[config.mk]
export PLATFORM = asap7
export DESIGN_NAME = debounce_bank
export DESIGN_NICKNAME = d
export VERILOG_FILES = /design/src/rtl/debounce_pkg.sv /design/src/rtl/debounce_chan.sv /design/src/rtl/debounce_bank.sv
export SDC_FILE = /design/constraint.sdc
export NUM_CORES = 1
export LEC_CHECK = 0
export ABC_AREA = 1
export BUFFER_PORTS_ARGS = -buffer_cell BUFx2_ASAP7_75t_R
export CORE_MARGIN = 1
export CORE_UTILIZATION = 39
export CORNER = WC
export CTS_CLUSTER_DIAMETER = 10
export CTS_CLUSTER_SIZE = 25
export DETAILED_ROUTE_END_ITERATION = 6
export SYNTH_ARGS = -nofsm -noshare
export SYNTH_HDL_FRONTEND = slang
export SYNTH_HIERARCHICAL = 1
export SYNTH_MINIMUM_KEEP_SIZE = 0
export SYNTH_SLANG_ARGS = --single-unit
export TNS_END_PERCENT = 30
[constraint.sdc]
# times in ps, capacitances in fF
create_clock -name clk -period 420 [get_ports clk]
set_input_delay 21 -clock clk [delete_from_list [all_inputs] [get_ports clk]]
set_output_delay 21 -clock clk [all_outputs]
set_load 10 [all_outputs]
[src/rtl/debounce_pkg.sv]
// Shared timing constants, hold-phase encoding and width helpers for the
// push-button debouncer bank.
package debounce_pkg;

  localparam int STABLE_20MS_100M  = 2_000_000;
  localparam int HOLD_1S_100M      = 100_000_000;
  localparam int REPEAT_200MS_100M = 20_000_000;

  typedef enum logic [1:0] {
    PH_HOLD,
    PH_REPEAT,
    PH_DONE
  } hold_phase_e;

  function automatic int clog2(input int value);
    int r;
    r = 0;
    for (int i = 0; i < 32; i++) begin
      if ((64'd1 << i) < 64'(value)) r = i + 1;
    end
    return r;
  endfunction

  function automatic int maxInt(input int a, input int b);
    return (a > b) ? a : b;
  endfunction

endpackage

[src/rtl/debounce_chan.sv]
// One debouncer channel: 2-FF synchroniser, stability counter, clean level,
// press/release pulses and long-press / auto-repeat detection.
module debounce_chan
  import debounce_pkg::*;
#(
  parameter int STABLE_CYC = STABLE_20MS_100M,
  parameter int HOLD_CYC   = HOLD_1S_100M,
  parameter int REPEAT_CYC = REPEAT_200MS_100M,
  parameter bit INV        = 1'b0
) (
  input  logic clk,
  input  logic n_rst,
  input  logic btn_i,
  output logic btn_o,
  output logic rise_o,
  output logic fall_o,
  output logic long_o
);

  localparam int CW = clog2(STABLE_CYC);
  localparam int HW = clog2(maxInt(HOLD_CYC, REPEAT_CYC) + 1);
  localparam logic [CW-1:0] STABLE_LAST = CW'(STABLE_CYC - 1);
  localparam logic [HW-1:0] HOLD_LAST   = HW'(HOLD_CYC - 1);
  localparam logic [HW-1:0] REPEAT_LAST = HW'((REPEAT_CYC > 0) ? REPEAT_CYC - 1 : 0);

  logic          s1_q, s2_q;
  logic [CW-1:0] cnt_q, cnt_d;
  logic          level_q, level_d;
  logic [HW-1:0] hcnt_q, hcnt_d;
  hold_phase_e   phase_q, phase_d;
  logic          rise_q, rise_d;
  logic          fall_q, fall_d;
  logic          long_q, long_d;
  logic          mismatch;
  logic          toggle;

  assign mismatch = (s2_q != level_q);
  assign toggle   = mismatch && (cnt_q == STABLE_LAST);

  always_ff @(posedge clk) begin
    if (!n_rst) begin
      s1_q    <= 1'b0;
      s2_q    <= 1'b0;
      cnt_q   <= '0;
      level_q <= 1'b0;
      hcnt_q  <= '0;
      phase_q <= PH_HOLD;
      rise_q  <= 1'b0;
      fall_q  <= 1'b0;
      long_q  <= 1'b0;
    end else begin
      s1_q    <= btn_i ^ INV;
      s2_q    <= s1_q;
      cnt_q   <= cnt_d;
      level_q <= level_d;
      hcnt_q  <= hcnt_d;
      phase_q <= phase_d;
      rise_q  <= rise_d;
      fall_q  <= fall_d;
      long_q  <= long_d;
    end
  end

  // Any matching sample (a bounce) restarts the stability count from zero.
  always_comb begin
    cnt_d   = '0;
    level_d = level_q;
    if (toggle) begin
      level_d = s2_q;
    end else if (mismatch) begin
      cnt_d = cnt_q + 1'b1;
    end
  end

  // The hold count restarts on every toggle and idles at zero while released;
  // after the first long pulse it counts repeat periods, or parks when repeat is off.
  always_comb begin
    hcnt_d  = '0;
    phase_d = PH_HOLD;
    if (level_q && !toggle) begin
      case (phase_q)
        PH_HOLD: begin
          if (hcnt_q == HOLD_LAST) begin
            if (REPEAT_CYC > 0) begin
              phase_d = PH_REPEAT;
            end else begin
              hcnt_d  = hcnt_q;
              phase_d = PH_DONE;
            end
          end else begin
            hcnt_d = hcnt_q + 1'b1;
          end
        end
        PH_REPEAT: begin
          phase_d = PH_REPEAT;
          if (hcnt_q != REPEAT_LAST) hcnt_d = hcnt_q + 1'b1;
        end
        default: begin
          hcnt_d  = hcnt_q;
          phase_d = PH_DONE;
        end
      endcase
    end
  end

  always_comb begin
    rise_d = toggle && s2_q;
    fall_d = toggle && !s2_q;
    long_d = 1'b0;
    if (level_q && !toggle) begin
      if (phase_q == PH_HOLD && hcnt_q == HOLD_LAST) long_d = 1'b1;
      if (phase_q == PH_REPEAT && hcnt_q == REPEAT_LAST) long_d = 1'b1;
    end
  end

  assign btn_o  = level_q;
  assign rise_o = rise_q;
  assign fall_o = fall_q;
  assign long_o = long_q;

endmodule

[src/rtl/debounce_bank.sv]
// NCH-channel debouncer bank for board buttons and switches; each channel is
// an independent debounce_chan with optional pin inversion.
module debounce_bank
  import debounce_pkg::*;
#(
  parameter int             NCH        = 4,
  parameter int             STABLE_CYC = STABLE_20MS_100M,
  parameter int             HOLD_CYC   = HOLD_1S_100M,
  parameter int             REPEAT_CYC = REPEAT_200MS_100M,
  parameter logic [NCH-1:0] INV_MASK   = '0
) (
  input  logic           clk,
  input  logic           n_rst,
  input  logic [NCH-1:0] btn_i,
  output logic [NCH-1:0] btn_o,
  output logic [NCH-1:0] rise_o,
  output logic [NCH-1:0] fall_o,
  output logic [NCH-1:0] long_o
);

  if (STABLE_CYC < 2) begin : gStableCheck
    $error("debounce_bank: STABLE_CYC must be >= 2");
  end
  if (HOLD_CYC < 1) begin : gHoldCheck
    $error("debounce_bank: HOLD_CYC must be >= 1");
  end
  if (REPEAT_CYC < 0) begin : gRepeatCheck
    $error("debounce_bank: REPEAT_CYC must be >= 0");
  end

  for (genvar k = 0; k < NCH; k++) begin : gChan
    debounce_chan #(
      .STABLE_CYC(STABLE_CYC),
      .HOLD_CYC  (HOLD_CYC),
      .REPEAT_CYC(REPEAT_CYC),
      .INV       (INV_MASK[k])
    ) uChan (
      .clk   (clk),
      .n_rst (n_rst),
      .btn_i (btn_i[k]),
      .btn_o (btn_o[k]),
      .rise_o(rise_o[k]),
      .fall_o(fall_o[k]),
      .long_o(long_o[k])
    );
  end

endmodule

==> flow_summary.json, run 1 <==
{
  "outcome": "finished clean",
  "avgViaCountPerCell": 6.25,
  "fin_cells": 1628,
  "antenna_cells": 0,
  "drt_iter0_markers": 156,
  "drc": 0,
  "grt_overflow": 0,
  "maxSlewViolCount": 0,
  "yosys.area.top_type": "DFFHQNx1",
  "final_area_um2": 189,
  "ioPinCount": 22,
  "grt_max_degree": 26,
  "cts_tree": "done",
  "ys_seq_elements": 220,
  "crit_type": "flop to flop",
  "async_reset_ff_share_pct": 0,
  "p_seq_share_pct": 61.9,
  "wl_per_cell_um": 1.55,
  "p_sw_share_pct": 22.2,
  "period_minus_slack_ps": 407,
  "start_kind": "flop",
  "synth-warning-count": 36,
  "io_buffers": 21,
  "cts_sinks": 220,
  "slowest_stage": "DFFHQNx1",
  "cts_made_buffers": 14,
  "relSlewSlack_pct": 69.3,
  "synth-seq-area-share_pct": 37.5,
  "clkTransAtPathRegs_ps": 38,
  "cts_root_buf": "BUFx4",
  "tightest_slew_ps": 98.3,
  "finalSetupViolCount": 0,
  "fp.coreArea_um2": 434,
  "grt_pass1_wl_um": 4360,
  "dpl.hpwl_um": 1890,
  "die_w_um": 22.9,
  "p_clk_share_pct": 36.4,
  "syn_nets": 1322,
  "max_stage_delay_ps": 104,
  "m3_length_um": 1220,
  "synth_area_leaders": "DFFHQNx1 (37%), NAND2x1 (8.2%), AND3x1 (7.8%)",
  "synthCells": 1316,
  "path_buf_inv": 0,
  "drive_gt1_share_pct": 27.3,
  "fin_nets": 1472,
  "dpl_cell_area_um2": 182,
  "synth.most_common_cell": "DFFHQNx1",
  "p_comb_share_pct": 1.7,
  "hold_path_class": "input port to flop",
  "die_h_um": 22.9,
  "global_route.usage.total_pct": 5.89,
  "clock-skew-final_ps": 9.33,
  "cp-end-kind": "flop",
  "cts_max_level": 1,
  "grt_pass1_vias": 9861,
  "wl_m4_um": 108,
  "wl_m2_um": 1150,
  "synth_flop_cell": "DFFHQNx1",
  "crit_family": "simple AND/OR/NAND/NOR gates",
  "dr.pass1.iters": 4,
  "initial_core_util_pct": 39.4,
  "setup_slack_ps": 13.4,
  "clock_path_buffers": 3,
  "routed_wl_um": 2530,
  "dieArea_um2": 527,
  "power_density_mw_per_mm2": 4160,
  "cap_viol_max_count": 0,
  "num-fill-cells": 2163,
  "crit_arrival_ps": 516,
  "timing.final.crit_share_pct": 96.8,
  "rsz0062_at_grt": "yes",
  "max_freq_mhz": 2460,
  "intPower_mw": 0.610,
  "pre_cts_slack_ps": -4.88,
  "rows": 77,
  "synth_common_cells": "DFFHQNx1 (220), INVx1 (192), NAND2x1 (160)",
  "syn_area_um2": 171,
  "cp_max_fo": 6,
  "dr_total_vias": 10200,
  "area_growth_pct": 10.5,
  "place_inst": 1574,
  "clkLatencyLatePin_ps": 133,
  "hold_viol": 0,
  "switchingPower_mw": 0.174,
  "place.gp.congestion": 0.549,
  "avgSynthCellArea_um2": 0.130,
  "synth_top_area_share_pct": 37.5,
  "vdd_ir_drop_max_uv": 1880,
  "ant_nets": 0,
  "cp.required_ps": 529,
  "crit_chain": "NOR3x2 -> NAND3x2 -> NOR2x1 -> NAND2x1 -> OR2x2 -> AND3x1",
  "synthDistinctLibCells": 29,
  "power.leakage_nw": 2240
}
[what timing repair did]
action                                  4_1_cts  5_1_grt
setup buffers                                 2        9
hold buffers                                 19        0
pin swaps                                     1        5
endpoints found under the setup margin       13       54
resized for setup                             0        7
endpoints found under the hold margin        15        0
[final cells by class]
| cell class | count | area [µm²] | share of cell area (%) |
|---|---|---|---|
| multi-input combinational | 880 | 95.4 | 50.5 |
| clock buffer | 18 | 3.02 | 1.60 |
| clock inverter | 6 | 1.31 | 0.694 |
| tap | 154 | 4.49 | 2.38 |
| inverter | 196 | 8.66 | 4.58 |
| timing repair buffer | 154 | 12.0 | 6.33 |
| sequential | 220 | 64.2 | 33.9 |
[per-stage QoR]
| step | setup TNS [ps] | util, % | power (mW) | hold WS, ps |
|---|---|---|---|---|
| final | 0 | 43.5 | 0.787 | 17.5 |
| after global routing | -4.97 | 43.5 | 0.807 | 9.23 |
| after CTS | 0 | 43.3 | 0.794 | 13.1 |
| after detailed placement | -9.80 | 41.9 | 0.519 | 56.5 |
| after global placement | 0 | 41.9 | 0.519 | 56.6 |
| after floorplan | 0 | - | 0.516 | 28.2 |
[registers in the layout, indices dropped and copies added, names as in the netlist]
register	count
gChan.uChan/long_o	4
gChan.uChan/hcnt_q	108
gChan.uChan/rise_o	4
gChan.uChan/btn_o	4
gChan.uChan/s1_q	4
gChan.uChan/fall_o	4
gChan.uChan/cnt_q	84
gChan.uChan/s2_q	4
gChan.uChan/phase_q	4
[placed cells by master (no fill, tap or decap)]
master and instances:
INVx2 2, OR4x1 16, OR2x2 20, XOR2x2 36, OA21x2 12, BUFx5 4
BUFx4f 2, AND4x2 4, INVx5 1, BUFx6f 6, OR3x1 12, AND4x1 24
BUFx8 12, NAND2x2 16, INVx6 1, INVx3 3, INVx1 192, BUFx3 2
AND3x4 4, NOR3x1 8, CKINVDCx8 1, NOR2x2 60, BUFx2 140, AND2x4 4
DFFHQNx1 220, NAND2x1 160, XNOR2x2 12, NOR3x2 4, NAND3x1 68, OAI21x1 32
AOI21x1 28, CKINVDCx6p67 2, NOR2x1 144, AO21x1 16, BUFx4 3, AND3x1 152
AND2x2 44, BUFx10 3, NAND3x2 4
[final timing paths]
kind	from	slack, ps	cells past startpoint	to
min reg2reg	gChan[2].uChan/s1_q$_SDFF_PN0_	68	1	gChan[2].uChan/s2_q$_SDFF_PN0_
max	gChan[0].uChan/cnt_q[2]$_SDFF_PP0_	13	6	gChan[0].uChan/cnt_q[13]$_SDFF_PP0_
max reg2reg	gChan[0].uChan/cnt_q[2]$_SDFF_PP0_	13	6	gChan[0].uChan/cnt_q[13]$_SDFF_PP0_
min	btn_i[3]	17	6	gChan[3].uChan/s1_q$_SDFF_PN0_
[kinds of logic after synthesis]
family	after synthesis	synth area share, %
AO/OA/AOI/OAI	88	5.62
flip-flops	220	37.5
XOR/XNOR	48	4.50
buffers and inverters	216	6.75
AND/OR/NAND/NOR	744	45.6
[layer usage]
layer  vias to the layer above  share of wire (%)  track usage [%]
M1                        4459                  -                -
M2                        5509                 46             14.7
M3                         177                 48             12.0
M4                          32                4.3            0.841
M5                           0                1.6             1.01
M6                           0                  0                0
M7                           -                  0                0
[tightest hold or removal path, stage by stage]
cell	delay, ps
BUFx2	23
BUFx2	26
BUFx2	26
BUFx2	26
AND2x2	27
BUFx2	26
[power by group through the flow]
stage	Clock, mW	Combinational, mW	Sequential [mW]
after global routing	0.307	0.0141	0.487
final	0.286	0.0133	0.487
after floorplan	0	0.00745	0.508
after detailed placement	0	0.0109	0.508
after CTS	0.294	0.0135	0.487
after global placement	0	0.0109	0.508
Power figures use the tool's default switching activity.
==> run 2, diff against run 1 <==
--- a/config.mk
+++ b/config.mk
@@ -13,6 +13,7 @@
 export CTS_CLUSTER_DIAMETER = 10
 export CTS_CLUSTER_SIZE = 25
 export DETAILED_ROUTE_END_ITERATION = 6
+export PLACE_DENSITY_LB_ADDON = 0.05
 export SYNTH_ARGS = -nofsm -noshare
 export SYNTH_HDL_FRONTEND = slang
 export SYNTH_HIERARCHICAL = 1
==> run 2 against run 1 <==
Against the previous run:
- die area unchanged
- worst hold slack worse by 5.1 ps
- fmax shrank 1.1%
- routed wire length up 4.8%
- combinational power up 3%
- final cell count rose by 1.2%
- register-to-register slack worse by 4 ps
- via count shrank 0.22%
- first-iteration DRC count increased by 14%
- critical path type unchanged
==> flow_summary.json, run 2 (synthesis gave the netlist of run 1 again) <==
{
  "clkLatencyLatePin_ps": 140,
  "place.gp.congestion": 0.550,
  "grt_max_degree": 26,
  "startpoint": "gChan[0].uChan/hcnt_q[0]$_SDFFE_PN0P_",
  "wl_m4_um": 81,
  "final_cell_mix": "DFFHQNx1 (220), INVx1 (192), NAND2x1 (160)",
  "start_kind": "flop",
  "ioPinCount": 22,
  "clock_path_buffers": 3,
  "hold_viol": 0,
  "cap_viol_max_count": 0,
  "outcome": "finished clean",
  "hold_path_class": "input port to flop",
  "largest_register_ffs": 108,
  "vdd_ir_drop_max_uv": 3680,
  "num-fill-cells": 2233,
  "global_route.usage.total_pct": 6.21,
  "crit_arrival_ps": 525,
  "drive_gt1_share_pct": 28.3,
  "crit_family": "simple AND/OR/NAND/NOR gates",
  "wl_per_cell_um": 1.61,
  "crit_type": "flop to flop",
  "antenna_cells": 0,
  "seq_area_um2": 64.2,
  "maxSlewViolCount": 0,
  "area_growth_pct": 11.9,
  "period_minus_slack_ps": 411,
  "cts_sinks": 220,
  "clock-skew-final_ps": 12.4,
  "slowest_stage": "DFFHQNx1",
  "top_layer": "M5",
  "path_buf_inv": 1,
  "cts_made_buffers": 16,
  "relSlewSlack_pct": 68.7,
  "max_stage_delay_ps": 104,
  "die_w_um": 22.9,
  "finalSetupViolCount": 0,
  "timing.final.crit_share_pct": 97.9,
  "fin_nets": 1490,
  "final_common_cell": "DFFHQNx1",
  "power.leakage_nw": 2280,
  "regMostFlops": "gChan.uChan/hcnt_q",
  "wl_m2_um": 1210,
  "io_buffers": 21,
  "setup_slack_ps": 8.92,
  "cp-end-kind": "flop",
  "tightest_slew_ps": 100,
  "dr.pass1.iters": 4,
  "routed_wl_um": 2650,
  "cp.required_ps": 534,
  "fin_total_pwr_mw": 0.820,
  "dr_total_vias": 10200,
  "cp_max_fo": 6,
  "final_area_um2": 192,
  "cts_tree": "done",
  "grt_pass1_vias": 9981,
  "cpMostUsedCell": "NOR2x2",
  "initial_core_util_pct": 39.4,
  "max_freq_mhz": 2430,
  "reg2reg_from": "gChan[0].uChan/hcnt_q[0]$_SDFFE_PN0P_",
  "multiInputGateArea_um2": 95.5,
  "cts_root_buf": "BUFx4",
  "setup_tns_ps": 0,
  "grt_pass1_wl_um": 4490,
  "rows": 77,
  "grt_overflow": 0,
  "m3_length_um": 1290,
  "fp.coreArea_um2": 434,
  "rsz0062_at_grt": "yes",
  "dpl_cell_area_um2": 184,
  "cts_max_level": 1,
  "crit_chain": "NOR2x2 -> NAND2x2 -> NOR2x2 -> NAND2x2 -> INVx2 -> NAND3x1 -> XNOR2x2 -> NOR2x2",
  "pre_cts_slack_ps": 6.52,
  "top_regs": "gChan.uChan/hcnt_q x108, gChan.uChan/cnt_q x84",
  "avgViaCountPerCell": 6.16,
  "min_from": "btn_i[2]",
  "ant_nets": 0,
  "die_h_um": 22.9,
  "dpl.hpwl_um": 2010,
  "drt_iter0_markers": 178,
  "clkTransAtPathRegs_ps": 37,
  "power_density_mw_per_mm2": 4280,
  "drc": 0,
  "dieArea_um2": 527
}
[run 2: cell count changes in the layout (fill, tap and decap cells not counted), moves of 2 or more]
cell / delta
INVx3: -2
CKINVDCx10: +2
BUFx5: -2
BUFx8: +2
BUFx3: +3
BUFx6f: -2
BUFx2: +17
[run 2: worst paths after layout]
check	end	slack, ps	depth (start not counted)
min	gChan[2].uChan/s1_q$_SDFF_PN0_	12	6
max reg2reg	gChan[0].uChan/hcnt_q[22]$_SDFFE_PN0P_	9	8
max	gChan[0].uChan/hcnt_q[22]$_SDFFE_PN0P_	9	8
min reg2reg	gChan[3].uChan/s2_q$_SDFF_PN0_	72	1
[run 2: worst register-to-register path: cells and delay by family, from the launching register on]
| kind | cells | stage delay (ps) |
|---|---|---|
| buffers and inverters | 1 | 32 |
| flip-flops | 1 | 104 |
| XOR/XNOR | 1 | 66 |
| AND/OR/NAND/NOR | 6 | 186 |
[run 2: per-layer routing]
metal,global-route usage [%],vias to the layer above
M7,0,-
M6,0,0
M5,1.15,0
M4,1.21,36
M3,12.9,159
M2,14.9,5464
M1,-,4496
[run 2: timing repair]
| action | 4_1_cts | 5_1_grt |
|---|---|---|
| endpoints found under the setup margin | 7 | 48 |
| setup buffers | 2 | 3 |
| endpoints found under the hold margin | 14 | 1 |
| pin swaps | 1 | 3 |
| hold buffers | 19 | 1 |
| resized for setup | 0 | 7 |
[run 2: metrics by stage]
step | cells | hold slack, ps | util, %
floorplan | 1316 | 28.2 | -
finish | 1648 | 12.4 | 44.1
global route | 1648 | 0.0218 | 44.1
CTS | 1644 | 5.01 | 44.0
detailed placement | 1595 | 56.8 | 42.3
global placement | 1595 | 56.5 | 42.3
[run 2: where the power goes]
part | switching [mW] | internal (mW) | total, mW | leakage, nW
Combinational | 0.00641 | 0.00565 | 0.0137 | 1640
Sequential | 0.000768 | 0.486 | 0.487 | 553
Clock | 0.191 | 0.127 | 0.318 | 84.3
[run 2: cell type report]
class	instances	area share, %
clock buffers	18	1.55
clock inverters	10	1.45
inverters	196	4.51
multi-input cells	880	49.9
flip-flops and latches	220	33.5
well taps	154	2.34
repair buffers	170	6.80
==> run 3, diff against run 2 <==
--- a/config.mk
+++ b/config.mk
@@ -7,6 +7,7 @@
 export LEC_CHECK = 0
 export ABC_AREA = 1
 export BUFFER_PORTS_ARGS = -buffer_cell BUFx2_ASAP7_75t_R
+export CAP_MARGIN = 15
 export CORE_MARGIN = 1
 export CORE_UTILIZATION = 39
 export CORNER = WC
@@ -14,6 +15,7 @@
 export CTS_CLUSTER_SIZE = 25
 export DETAILED_ROUTE_END_ITERATION = 6
 export PLACE_DENSITY_LB_ADDON = 0.05
+export REMOVE_ABC_BUFFERS = 1
 export SYNTH_ARGS = -nofsm -noshare
 export SYNTH_HDL_FRONTEND = slang
 export SYNTH_HIERARCHICAL = 1
==> run 3 against run 2 <==
Against the previous run:
- sequential share of layout area decreased by 0.084 points
- core utilization increased by 0.11 points
- worst setup slack improved by 6.0 ps
- power decreased by 4.2%
- worst hold slack improved by 1.1 ps
- design area increased by 0.25%
- sequential power about the same
- final cell count increased by 0.91%
- first-iteration DRC count decreased by 18%
==> flow_summary.json, run 3 (synthesis gave the netlist of run 1 again) <==
{
  "cts_max_level": 1,
  "top_regs": "gChan.uChan/hcnt_q x108, gChan.uChan/cnt_q x84",
  "setup_slack_ps": 14.9,
  "hold_viol": 0,
  "pre_cts_slack_ps": 1.71,
  "p_comb_share_pct": 1.8,
  "clkLatencyLatePin_ps": 140,
  "max_stage_delay_ps": 102,
  "p_seq_share_pct": 62.1,
  "fin_total_pwr_mw": 0.785,
  "tightest_slew_ps": 98.1,
  "cts_made_buffers": 15,
  "grt_pass1_wl_um": 4560,
  "cts_tree": "done",
  "period_minus_slack_ps": 405,
  "relSlewSlack_pct": 69.3,
  "rsz0062_at_grt": "yes",
  "global_route.usage.total_pct": 6.29,
  "ant_nets": 0,
  "final_area_um2": 192,
  "min_from": "btn_i[1]",
  "clkTransAtPathRegs_ps": 40,
  "grt_pass1_vias": 10000,
  "p_clk_share_pct": 36.2,
  "drc": 0,
  "fp.coreArea_um2": 434,
  "reg2reg_from": "gChan[3].uChan/hcnt_q[0]$_SDFFE_PN0P_",
  "crit_arrival_ps": 517,
  "crit_type": "flop to flop",
  "finalSetupViolCount": 0,
  "dpl.hpwl_um": 2010,
  "crit_chain": "NOR2x2 -> NAND2x2 -> NOR2x2 -> AND2x4 -> AND3x4 -> NAND2x2 -> NAND2x2 -> BUFx6f -> NOR2x2",
  "max_freq_mhz": 2470,
  "switchingPower_mw": 0.184,
  "fin_cells": 1663,
  "drt_iter0_markers": 146,
  "reg2reg_depth": 9,
  "start_kind": "flop",
  "wl_per_cell_um": 1.60,
  "initial_core_util_pct": 39.4,
  "die_h_um": 22.9,
  "die_w_um": 22.9,
  "vdd_ir_drop_max_uv": 2930,
  "place.gp.congestion": 0.530,
  "routed_wl_um": 2660,
  "place_inst": 1607,
  "io_buffers": 21,
  "holdWs_ps": 13.5,
  "cts_root_buf": "BUFx4",
  "rr_endpoint": "gChan[3].uChan/hcnt_q[23]$_SDFFE_PN0P_",
  "min_path_cells": 6,
  "cp_max_fo": 8,
  "cts_sinks": 220,
  "area_growth_pct": 12.2,
  "dr_total_vias": 10200,
  "maxSlewViolCount": 0,
  "hold_path_class": "input port to flop",
  "clock_path_buffers": 3,
  "antenna_cells": 0,
  "power_density_mw_per_mm2": 4090,
  "fin_util_pct": 44.2,
  "grt_overflow": 0,
  "rows": 77,
  "avgViaCountPerCell": 6.12,
  "cap_viol_max_count": 0,
  "final_common_cell": "DFFHQNx1",
  "timing.final.crit_share_pct": 96.5,
  "power.leakage_nw": 2300,
  "cp.required_ps": 532,
  "regMostFlops": "gChan.uChan/hcnt_q",
  "dpl_cell_area_um2": 184,
  "largest_register_ffs": 108,
  "final_cell_mix": "DFFHQNx1 (220), INVx1 (191), BUFx2 (173)",
  "dr.pass1.iters": 3,
  "cp-end-kind": "flop",
  "intPower_mw": 0.599,
  "holdPathEnd": "gChan[1].uChan/s1_q$_SDFF_PN0_",
  "slowest_stage": "DFFHQNx1",
  "fin_nets": 1507,
  "p_sw_share_pct": 23.4,
  "clock-skew-final_ps": 14.3,
  "outcome": "finished clean",
  "drive_gt1_share_pct": 29.0,
  "grt_max_degree": 26,
  "ioPinCount": 22,
  "dieArea_um2": 527,
  "setup_tns_ps": 0,
  "r2r_setup_slack_ps": 15
}
[run 3: layout make-up]
class / count / area [µm²]
Fill cell: 2291 / 242
Multi-Input combinational cell: 880 / 95.4
Sequential cell: 220 / 64.2
Timing Repair Buffer: 188 / 14.4
Inverter: 196 / 8.68
Tap cell: 154 / 4.49
Clock buffer: 16 / 2.61
Clock inverter: 9 / 2.20
[run 3: what timing repair did]
action                                 in CTS  in global routing
resized for setup                           4                  6
endpoints found under the hold margin      12                  1
hold buffers                               19                  1
setup endpoints to repair                  38                 56
pin swaps                                   2                  3
setup buffers                               5                  6
[run 3: power by group through the flow]
stage / Clock [mW] / Combinational (mW) / Sequential [mW]
6_report: 0.284 / 0.0138 / 0.487
5_1_grt: 0.310 / 0.0146 / 0.487
4_1_cts: 0.296 / 0.0139 / 0.487
3_5_place_dp: 0 / 0.0113 / 0.508
3_3_place_gp: 0 / 0.0112 / 0.508
2_1_floorplan: 0 / 0.00687 / 0.508
[run 3: how the worst max path moves through the flow]
stage	startpoint	to	slack (ps)	depth (start not counted)
floorplan	gChan[0].uChan/cnt_q[0]$_SDFF_PP0_	gChan[0].uChan/hcnt_q[10]$_SDFFE_PN0P_	-37	6
global placement	gChan[0].uChan/hcnt_q[0]$_SDFFE_PN0P_	gChan[0].uChan/hcnt_q[8]$_SDFFE_PN0P_	9	8
detailed placement	gChan[2].uChan/hcnt_q[0]$_SDFFE_PN0P_	gChan[2].uChan/hcnt_q[10]$_SDFFE_PN0P_	2	8
CTS	gChan[0].uChan/hcnt_q[0]$_SDFFE_PN0P_	gChan[0].uChan/hcnt_q[10]$_SDFFE_PN0P_	-4	8
global route	gChan[3].uChan/cnt_q[2]$_SDFF_PP0_	gChan[3].uChan/hcnt_q[25]$_SDFFE_PN0P_	-3	7
finish	gChan[3].uChan/hcnt_q[0]$_SDFFE_PN0P_	gChan[3].uChan/hcnt_q[23]$_SDFFE_PN0P_	15	9
[run 3: worst max-delay path, delay by kind of cell, from the launching register on]
kind          cells  cell delay, ps
simple gates      8             226
flops             1             102
buf+inv           1              39
[run 3: routing by layer]
layer / GRT usage, % / vias to the layer above / wire length, µm
M7: 0 / - / 0
M6: 0 / 0 / 0
M5: 1.25 / 0 / 47
M1: - / 4528 / -
M3: 12.6 / 154 / 1260
M4: 1.11 / 40 / 92
M2: 15.6 / 5453 / 1260
